### src/rtl/rv_controller.sv
// Word-by-word block controller: accepts words from upstream, strobes the datapath
// input/output registers, hands results downstream and counts delivered results.
module rv_controller #(
  parameter int CNT_W = 5
) (
  input  logic             clk,
  input  logic             rst,
  input  logic             start,
  input  logic [CNT_W-1:0] word_count,
  input  logic             abort,
  input  logic             in_valid,
  output logic             in_ready,
  output logic             input_ld,
  output logic             output_ld,
  output logic             out_valid,
  input  logic             out_ready,
  output logic             busy,
  output logic             done,
  output logic [CNT_W-1:0] words_done
);

  // state    | meaning
  // IDLE     | no block active, waiting for start
  // WAIT_IN  | ready for the next upstream word
  // EVAL     | datapath evaluating, output register loads this cycle
  // WAIT_OUT | result presented, waiting for downstream
  // DONE     | one-cycle completion pulse
  typedef enum logic [2:0] {
    IDLE     = 3'd0,
    WAIT_IN  = 3'd1,
    EVAL     = 3'd2,
    WAIT_OUT = 3'd3,
    DONE     = 3'd4
  } state_t;

  state_t           r_state;
  state_t           w_state_nxt;
  logic [CNT_W-1:0] r_count;
  logic [CNT_W-1:0] r_words_done;
  logic [CNT_W-1:0] w_wd_inc;
  logic             w_accept_start;
  logic             w_out_hs;

  assign w_wd_inc       = r_words_done + CNT_W'(1);
  assign w_accept_start = (r_state == IDLE) && start;
  assign w_out_hs       = (r_state == WAIT_OUT) && out_ready && !abort;
  assign words_done     = r_words_done;

  always_ff @(posedge clk or negedge rst) begin
    if (!rst) begin
      r_state      <= IDLE;
      r_count      <= '0;
      r_words_done <= '0;
    end else begin
      r_state <= w_state_nxt;
      if (w_accept_start) begin
        r_count      <= word_count;
        r_words_done <= '0;
      end else if (w_out_hs) begin
        r_words_done <= w_wd_inc;
      end
    end
  end

  // in_ready drops under abort so a cancelled cycle can never complete an input handshake
  always_comb begin
    w_state_nxt = r_state;
    in_ready    = 1'b0;
    input_ld    = 1'b0;
    output_ld   = 1'b0;
    out_valid   = 1'b0;
    busy        = 1'b1;
    done        = 1'b0;
    case (r_state)
      IDLE: begin
        busy = 1'b0;
        if (start) begin
          w_state_nxt = (word_count == '0) ? DONE : WAIT_IN;
        end
      end
      WAIT_IN: begin
        in_ready = !abort;
        input_ld = in_valid && !abort;
        if (abort) begin
          w_state_nxt = IDLE;
        end else if (in_valid) begin
          w_state_nxt = EVAL;
        end
      end
      EVAL: begin
        output_ld   = 1'b1;
        w_state_nxt = abort ? IDLE : WAIT_OUT;
      end
      WAIT_OUT: begin
        out_valid = 1'b1;
        if (abort) begin
          w_state_nxt = IDLE;
        end else if (out_ready) begin
          w_state_nxt = (w_wd_inc == r_count) ? DONE : WAIT_IN;
        end
      end
      DONE: begin
        done        = 1'b1;
        w_state_nxt = IDLE;
      end
      default: begin
        busy        = 1'b0;
        w_state_nxt = IDLE;
      end
    endcase
  end

endmodule

### config.mk
export PLATFORM = asap7
export DESIGN_NAME = rv_controller
export DESIGN_NICKNAME = d
export VERILOG_FILES = /design/src/rtl/rv_controller.sv
export SDC_FILE = /design/constraint.sdc
export NUM_CORES = 1
export LEC_CHECK = 0
export BUFFER_PORTS_ARGS = -buffer_cell BUFx2_ASAP7_75t_R
export CORE_MARGIN = 1.5
export CORE_UTILIZATION = 54
export CORNER = TC
export CTS_BUF_LIST = BUFx8_ASAP7_75t_R BUFx16f_ASAP7_75t_R
export CTS_CLUSTER_SIZE = 12
export DETAILED_ROUTE_END_ITERATION = 16
export PLACE_DENSITY_LB_ADDON = 0.1
export SETUP_SLACK_MARGIN = 40.0
export SLEW_MARGIN = 20
export SYNTH_ARGS = -nofsm -noshare
export SYNTH_HDL_FRONTEND = slang
export SYNTH_SLANG_ARGS = --single-unit
### constraint.sdc
# times in ps, capacitances in fF
create_clock -name clk -period 340 [get_ports clk]
set_input_delay 34 -clock clk [delete_from_list [all_inputs] [get_ports clk]]
set_output_delay 34 -clock clk [all_outputs]
set_load 0.5 [all_outputs]
==> flow_summary_export.csv, run 1 <==
group,metric,value,unit
floorplanning,ios,22,
placement,port_buffers,21,
timing,min_period_over_period,0.807,
timing,fin_setup_tns,0,ps
timing,rsz0062_at_grt,"no",
route,routed-wl-m3,127,µm
clock_tree,clk_pin_slew_worst_paths,12,ps
timing,fmax,3650,MHz
logic_synthesis,synth_area_leaders,"DFFASRHQNx1 (37%), AO21x1 (8.5%), NOR2x1 (6.6%), XOR2x2 (4.8%), OR3x1 (3.9%)",
grt,grt_pass1_wl,433,µm
clock_tree,cts-root-buf,"BUFx8",
logic_synthesis,synth_cell_types,30,
final_layout,multi_input_area,7.35,µm²
final_layout,nFillCells,127,
floorplanning,core_area,22.6,µm²
final_layout,final_cell_mix,"BUFx2 (22), AO21x1 (13), DFFASRHQNx1 (13), TIEHIx1 (13), INVx1 (12)",
pwr,power.density,14900,nW/µm²
final_layout,finalInstanceArea,16.9,µm²
status,status,"completed",
route,routed_wl,268,µm
timing,hold_viol,0,
final_layout,area_growth_syn_to_layout,26.6,%
critical_path,cp.required,306,ps
route,wl_m4,28,µm
timing,finalCriticalPeriod,274,ps
floorplanning,die_w,7.97,µm
route,drc,0,
timing,worstMarginPinSlew,84.3,ps
hold_path,hold_class,"in2async",
placement,placed_area,16.2,µm²
timing,finalSetupViolations,0,
critical_path,critPathMaxFanout,8,
critical_path,crit_path_end_kind,"primary output",
critical_path,startpoint,"r_state[1]",
pwr,peakVddDrop,4790,µV
route,routed-via-count,1038,
floorplanning,start_util,0.591,
logic_synthesis,yosys.area.top_type,"DFFASRHQNx1",
logic_synthesis,synth_top_area_share,0.370,
final_layout,antenna_cells,0,
critical_path,r2r-start,"words_done[2]",
placement,dp_hpwl,221,µm
final_layout,final_nets,150,
clock_tree,h-tree-depth,1,
logic_synthesis,ys_seq_area_frac,0.370,
logic_synthesis,syn_inst,101,
logic_synthesis,ys_ff_latch,13,
run,maxCapViolCount,0,
timing,finClkSkew,1.21,ps
grt,grt_max_degree,14,
logic_synthesis,postSynthAreaPerCell,0.132,µm²
grt,grt_pass1_vias,961,
logic_synthesis,synth_area,13.3,µm²
clock_tree,cts_made_buffers,3,
route,wire_per_inst,1.56,µm
placement,gp_congestion,0.515,
timing,slew_viol_final,0,
logic_synthesis,ys.warnings.count,1,
clock_tree,cts_tree,"built",
floorplanning,fp-row-count,17,
final_layout,final_common_cell,"BUFx2",
final_layout,layout-drive-gt1-share,0.355,
grt,grt_overflow_total,0,
clock_tree,cts.repair.resized,0,
route,drtAntennaViolNets,0,
clock_tree,postCtsHoldBufs,1,
route,wl_m2,98,µm
critical_path,criticalPathCategory,"reg2out",
clock_tree,cts_setup_buffers,0,
floorplanning,fp.dieArea,63.5,µm²
clock_tree,clock_latency,43,ps
final_layout,regArea,4.93,µm²
timing,slew_headroom,0.737,
clock_tree,cts_sinks,13,
route,first_iter_violations,22,
grt,grt_use_total,0.0557,
pwr,leakagePower,0.0119,µW
floorplanning,die_y,7.97,µm
route,viasPerCell,6.03,
route,firstDrtPassIters,2,
critical_path,startpoint_type,"flop",
critical_path,arrival,240,ps
clock_tree,clockBufferDepth,2,
## worst paths after layout
path / end / cells past startpoint / slack, ps
min: r_state[0] / 2 / 10
min reg2reg: r_count[0] / 2 / 81
max: busy / 3 / 66
max in group asynchronous: words_done[2] / 2 / 315
min in group clk: r_count[1] / 2 / 13
max reg2reg: r_state[2] / 5 / 87
## flip-flops by register name, indices dropped and copies added (netlist names)
name,cells
r_count,5
r_state,3
words_done,5
## power breakdown
group / internal (µW) / switching, µW
Combinational: 67.8 / 55.4
Sequential: 58.5 / 23.7
Clock: 30.4 / 15.8
## metal layers
layer | part of all wire | GRT usage | vias up
M5 | 0.052 | 0.0234 | 0
M3 | 0.47 | 0.109 | 66
M4 | 0.10 | 0.0264 | 16
M1 | - | - | 410
M2 | 0.37 | 0.114 | 546
M7 | 0 | 0 | -
M6 | 0 | 0 | 0
## cells in the mapped netlist
master	number
AO221x1	1
BUFx6f	1
OR5x1	3
AND4x1	3
OR2x2	4
AOI21x1	1
AND3x1	3
XNOR2x2	1
NAND3x1	2
XOR2x2	4
AO22x1	1
AO33x2	1
XNOR2x1	1
TIEHIx1	1
DFFASRHQNx1	13
NOR2x2	1
AND2x2	4
INVx4	1
BUFx3	2
AO21x1	13
AO32x1	2
OA21x2	1
INVx1	11
OA22x2	2
OR4x1	2
NOR2x1	10
NAND2x1	3
INVx2	2
AND4x2	1
OR3x1	6
## cell type report
class	instances	area share
Tie cell	13	0.0337
Multi-Input combinational cell	70	0.436
Clock buffer	3	0.0311
Tap cell	34	0.0588
Timing Repair Buffer	24	0.105
Inverter	14	0.0406
Clock inverter	1	0.00259
Sequential cell	13	0.292
## per-stage QoR
step / cells / hold WS [ps] / setup slack, ps / utilization / power (µW)
after detailed placement: 167 / 40.9 / 83.5 / 0.719 / 205
final: 172 / 9.96 / 65.7 / 0.748 / 252
after floorplan: 113 / 12.8 / 93.0 / - / 185
after global routing: 172 / 10.8 / 59.7 / 0.748 / 260
after CTS: 172 / 10.4 / 67.9 / 0.748 / 251
after global placement: 167 / 41.1 / 89.9 / 0.719 / 203
## kinds of logic (layout without fill, tap and decap cells)
logic type                Yosys count  after routing  synth area share
AOI/OAI and AO/OA                  22             22             0.173
xor gates and xnor gates            6              6            0.0733
buffers and inverters              17             42            0.0755
DFF                                13             13             0.370
other                               1             13           0.00328
and+or+nand+nor                    42             42             0.305
## critical path, cell delays in order, from the launching register on
cell and delay (ps):
DFFASRHQNx1 91, NAND2x1 45, XNOR2x2 42, BUFx2 18
Power figures use the tool's default switching activity.
==> run 2, diff against run 1 <==
==> constraint.sdc (replaced) <==
# times in ps, capacitances in fF
create_clock -name clk -period 270 [get_ports clk]
set_input_delay 27 -clock clk [delete_from_list [all_inputs] [get_ports clk]]
set_output_delay 27 -clock clk [all_outputs]
set_load 0.5 [all_outputs]
==> flow_summary_export.csv, run 2 (synthesized netlist as in run 1, its figures left out) <==
group,metric,value,unit
route,drtAntennaViolNets,0,
floorplanning,fp.dieArea,63.5,µm²
placement,placedCellCount,167,
pwr,total_power,364,µW
timing,rsz0062_at_grt,"yes",
final_layout,final_cell_mix,"BUFx3 (21), BUFx2 (18), AO21x1 (13), DFFASRHQNx1 (13), TIEHIx1 (13)",
clock_tree,cts_tree,"built",
final_layout,final_cells,190,
floorplanning,die_w,7.97,µm
timing,worstMarginPinSlew,63.8,ps
timing,hold_viol,0,
critical_path,critPathMaxFanout,5,
timing,fmax,3940,MHz
clock_tree,cts-root-buf,"BUFx8",
route,first_iter_violations,47,
timing,finalCriticalPeriod,254,ps
floorplanning,die_y,7.97,µm
route,viasPerCell,6.43,
pwr,leakagePower,0.0157,µW
floorplanning,start_util,0.591,
critical_path,critPathCapture,"busy",
critical_path,r2r_end,"words_done[2]",
critical_path,reg2regPathDepth,6,
timing,slew_headroom,0.801,
grt,grt_max_degree,14,
timing,finalSetupViolations,0,
clock_tree,cts_sinks,13,
route,drc,0,
floorplanning,core_area,22.6,µm²
critical_path,startpoint,"r_state[1]",
run,maxCapViolCount,0,
timing,min_period_over_period,0.941,
grt,grt_overflow_total,0,
final_layout,layout-drive-gt1-share,0.449,
timing,slew_viol_final,0,
critical_path,cp.required,243,ps
critical_path,criticalPathCategory,"reg2out",
route,wire_per_inst,1.73,µm
clock_tree,h-tree-depth,1,
final_layout,final_common_cell,"BUFx3",
placement,port_buffers,21,
status,status,"completed",
final_layout,final_nets,168,
floorplanning,ios,22,
final_layout,fin_util,0.833,
placement,gp_congestion,0.506,
grt,grt_pass1_wl,501,µm
clock_tree,clock_latency,43,ps
hold_path,hold_class,"in2async",
final_layout,nFillCells,106,
timing,fin_setup_tns,0,ps
floorplanning,fp-row-count,17,
placement,dp_hpwl,220,µm
placement,placed_area,16.2,µm²
final_layout,finalInstanceArea,18.8,µm²
clock_tree,cts_made_buffers,3,
critical_path,r2r-start,"r_state[1]",
route,routed_wl,328,µm
critical_path,r2r_setup_slack,16,ps
grt,grt_use_total,0.0642,
timing,finClkSkew,1.09,ps
pwr,power.density,19400,nW/µm²
final_layout,antenna_cells,0,
route,firstDrtPassIters,3,
route,routed-via-count,1222,
pwr,peakVddDrop,7390,µV
final_layout,area_growth_syn_to_layout,40.9,%
critical_path,arrival,227,ps
grt,grt_pass1_vias,1123,
clock_tree,clk_pin_slew_worst_paths,13,ps
critical_path,crit_path_end_kind,"primary output",
critical_path,startpoint_type,"flop",
clock_tree,clockBufferDepth,2,
-- run 2: area by class of cell --
cell class,count,area (µm²),area share
inverters,14,0.700,0.0373
well taps,34,0.991,0.0528
clock inverters,1,0.0437,0.00233
flip-flops and latches,13,4.93,0.262
multi-input cells,70,7.44,0.396
clock buffers,3,0.525,0.0280
repair buffers,42,3.59,0.191
tie cells,13,0.569,0.0303
-- run 2: where the power goes --
group          switching (µW)  internal, µW
clock                    20.3          38.3
combinational            85.0           119
sequential               27.8          73.7
-- run 2: how the worst min path moves through the flow --
stage	slack, ps	end	from
6_report	3	r_state[2]	rst
4_1_cts	4	r_state[2]	rst
3_5_place_dp	34	r_state[2]	rst
3_3_place_gp	34	words_done[1]	rst
2_1_floorplan	6	r_count[0]	rst
5_1_grt	3	r_state[2]	rst
-- run 2: what timing repair did --
action,4_1_cts,5_1_grt
endpoints found under the hold margin,13,0
gates cloned,0,0
pin swaps,6,6
setup buffers,14,4
hold buffers,1,0
gates resized for setup,4,7
setup endpoints to repair,11,19
-- run 2: metal layers --
| metal | GRT usage | wire length, µm |
|---|---|---|
| M4 | 0.0278 | 41 |
| M7 | 0 | 0 |
| M6 | 0 | 0 |
| M3 | 0.133 | 162 |
| M2 | 0.129 | 112 |
| M5 | 0.0220 | 12 |
-- run 2: critical path, cell delays in order, from the launching register on --
cell	delay, ps
DFFASRHQNx1	82
NAND2x1	41
XNOR2x2	41
BUFx2	19
-- run 2: per-stage QoR --
| stage | worst slack (ps) | hold slack [ps] |
|---|---|---|
| after floorplan | 31.6 | 5.84 |
| after global placement | 22.2 | 34.1 |
| after detailed placement | 20.4 | 34.4 |
| after CTS | 22.4 | 3.96 |
| after global routing | 13.6 | 2.71 |
| final | 15.9 | 3.07 |
==> run 3, diff against run 2 <==
--- a/config.mk
+++ b/config.mk
@@ -6,8 +6,10 @@
 export NUM_CORES = 1
 export LEC_CHECK = 0
 export BUFFER_PORTS_ARGS = -buffer_cell BUFx2_ASAP7_75t_R
+export CELL_PAD_IN_SITES_DETAIL_PLACEMENT = 0
+export CELL_PAD_IN_SITES_GLOBAL_PLACEMENT = 1
 export CORE_MARGIN = 1.5
-export CORE_UTILIZATION = 54
+export CORE_UTILIZATION = 42
 export CORNER = TC
 export CTS_BUF_LIST = BUFx8_ASAP7_75t_R BUFx16f_ASAP7_75t_R
 export CTS_CLUSTER_SIZE = 12
@@ -18,3 +20,4 @@
 export SYNTH_ARGS = -nofsm -noshare
 export SYNTH_HDL_FRONTEND = slang
 export SYNTH_SLANG_ARGS = --single-unit
+export TNS_END_PERCENT = 1
==> flow_summary_export.csv, run 3 (synthesized netlist as in run 1, its figures left out) <==
group,metric,value,unit
status,status,"completed",
timing,hold_viol,0,
route,first_iter_violations,32,
final_layout,layout-drive-gt1-share,0.382,
critical_path,critPathMaxFanout,6,
route,routed_wl,282,µm
timing,slew_viol_final,0,
timing,fin_setup_tns,0,ps
route,drc,0,
grt,grt_use_total,0.0484,
pwr,power.density,19000,nW/µm²
critical_path,worstPathCellList,"OR2x2, OR3x1, OA22x2, AO33x2, INVx2",
clock_tree,clockBufferDepth,2,
hold_path,hold_class,"in2async",
clock_tree,cts_made_buffers,3,
timing,slew_headroom,0.807,
clock_tree,cts-root-buf,"BUFx8",
timing,fmax,4070,MHz
placement,dp_hpwl,223,µm
critical_path,r2r-start,"r_state[0]",
timing,worstMarginPinSlew,61.7,ps
route,viasPerCell,5.85,
placement,dpl_worst_slack,23.9,ps
placement,port_buffers,21,
floorplanning,die_w,8.63,µm
floorplanning,ios,22,
floorplanning,fp.dieArea,74.5,µm²
clock_tree,cts_tree,"built",
final_layout,final_cell_mix,"BUFx2 (22), AO21x1 (13), DFFASRHQNx1 (13), TIEHIx1 (13), INVx1 (12)",
route,wire_per_inst,1.53,µm
timing,finalSetupViolations,0,
floorplanning,core_area,30.3,µm²
route,firstDrtPassIters,2,
clock_tree,h-tree-depth,1,
final_layout,antenna_cells,0,
clock_tree,cts_sinks,13,
grt,grt_max_degree,14,
placement,gp_congestion,0.498,
grt,grt_overflow_total,0,
clock_tree,clock_latency,43,ps
timing,finClkSkew,1.06,ps
critical_path,cp.required,297,ps
route,routed-via-count,1076,
critical_path,criticalPathCategory,"reg2reg",
final_layout,nFillCells,177,
run,maxCapViolCount,0,
grt,grt_pass1_wl,475,µm
final_layout,final_nets,156,
critical_path,critPathSlowestCell,"DFFASRHQNx1",
grt,grt_pass1_vias,1060,
floorplanning,start_util,0.439,
critical_path,r2r_setup_slack,25,ps
clock_tree,clk_pin_slew_worst_paths,12,ps
pwr,leakagePower,0.0130,µW
floorplanning,die_y,8.63,µm
timing,finalCriticalPeriod,245,ps
critical_path,crit_path_max_incr_delay,79,ps
final_layout,final_common_cell,"BUFx2",
floorplanning,fp-row-count,20,
critical_path,arrival,273,ps
critical_path,startpoint_type,"flop",
timing,worst_slack,24.6,ps
pwr,peakVddDrop,9400,µV
critical_path,startpoint,"r_state[0]",
final_layout,area_growth_syn_to_layout,32.7,%
route,drtAntennaViolNets,0,
critical_path,crit_path_end_kind,"flop",
timing,rsz0062_at_grt,"yes",
timing,min_period_over_period,0.909,
run 3: cell count changes in the layout (fill, tap and decap cells not counted):
cell / change
AND4x1: +1
AND2x4: -1
AO22x1: +1
BUFx3: -15
AND2x2: +1
INVx2: -1
INVx1: +1
BUFx2: +4
AO22x2: -1
BUFx6f: -1
AND4x2: -1
run 3: metrics by stage:
step,hold slack (ps),instance area [µm²],utilization,total power (µW),cells
2_1_floorplan,5.84,13.9,-,233,113
6_report,2.28,17.7,0.583,337,184
3_3_place_gp,34.9,16.4,0.541,257,173
5_1_grt,3.39,17.7,0.583,351,184
4_1_cts,3.96,17.7,0.583,337,184
3_5_place_dp,34.8,16.4,0.541,258,173
run 3: path summary, 6_finish.rpt:
kind | end | depth (start not counted)
max | r_state[1] | 5
min | r_state[0] | 2
max reg2reg | r_state[1] | 5
min reg2reg | r_count[4] | 2
max in group asynchronous | r_state[1] | 2
min in group clk | r_count[3] | 2
run 3: layout make-up:
| type | count | area, µm² | share of cell area |
|---|---|---|---|
| clock inverter | 1 | 0.0437 | 0.00247 |
| tie | 13 | 0.569 | 0.0322 |
| sequential | 13 | 4.93 | 0.279 |
| timing repair buffer | 30 | 2.42 | 0.137 |
| clock buffer | 3 | 0.525 | 0.0297 |
| inverter | 14 | 0.685 | 0.0387 |
| tap | 40 | 1.17 | 0.0660 |
| multi-input combinational | 70 | 7.35 | 0.415 |
run 3: report_power, final:
group | internal [µW] | switching (µW)
logic | 101 | 78.7
registers | 73.7 | 24.6
clock network | 38.3 | 20.2
run 3: repair_timing:
action	in CTS	in global routing
setup buffers	6	0
pin swaps	1	0
resized for setup	1	0
endpoints found under the hold margin	13	0
hold buffers	1	0
gates cloned	0	0
setup endpoints to repair	11	12
run 3: worst max-delay path: cells and delay by family, from the launching register on:
| family | cells | cell delay, ps |
|---|---|---|
| simple gates | 2 | 70 |
| compound gates | 2 | 73 |
| flops | 1 | 79 |
| buf+inv | 1 | 8 |
run 3: metal layers:
layer  wire length [µm]  track usage  vias up  share of wire
M1                    -            -      422              -
M2                  110        0.105      578           0.39
M3                  133       0.0946       61           0.47
M4                   26       0.0177       15          0.092
M5                   11       0.0185        0          0.039
M6                    0            0        0              0
M7                    0            0        -              0
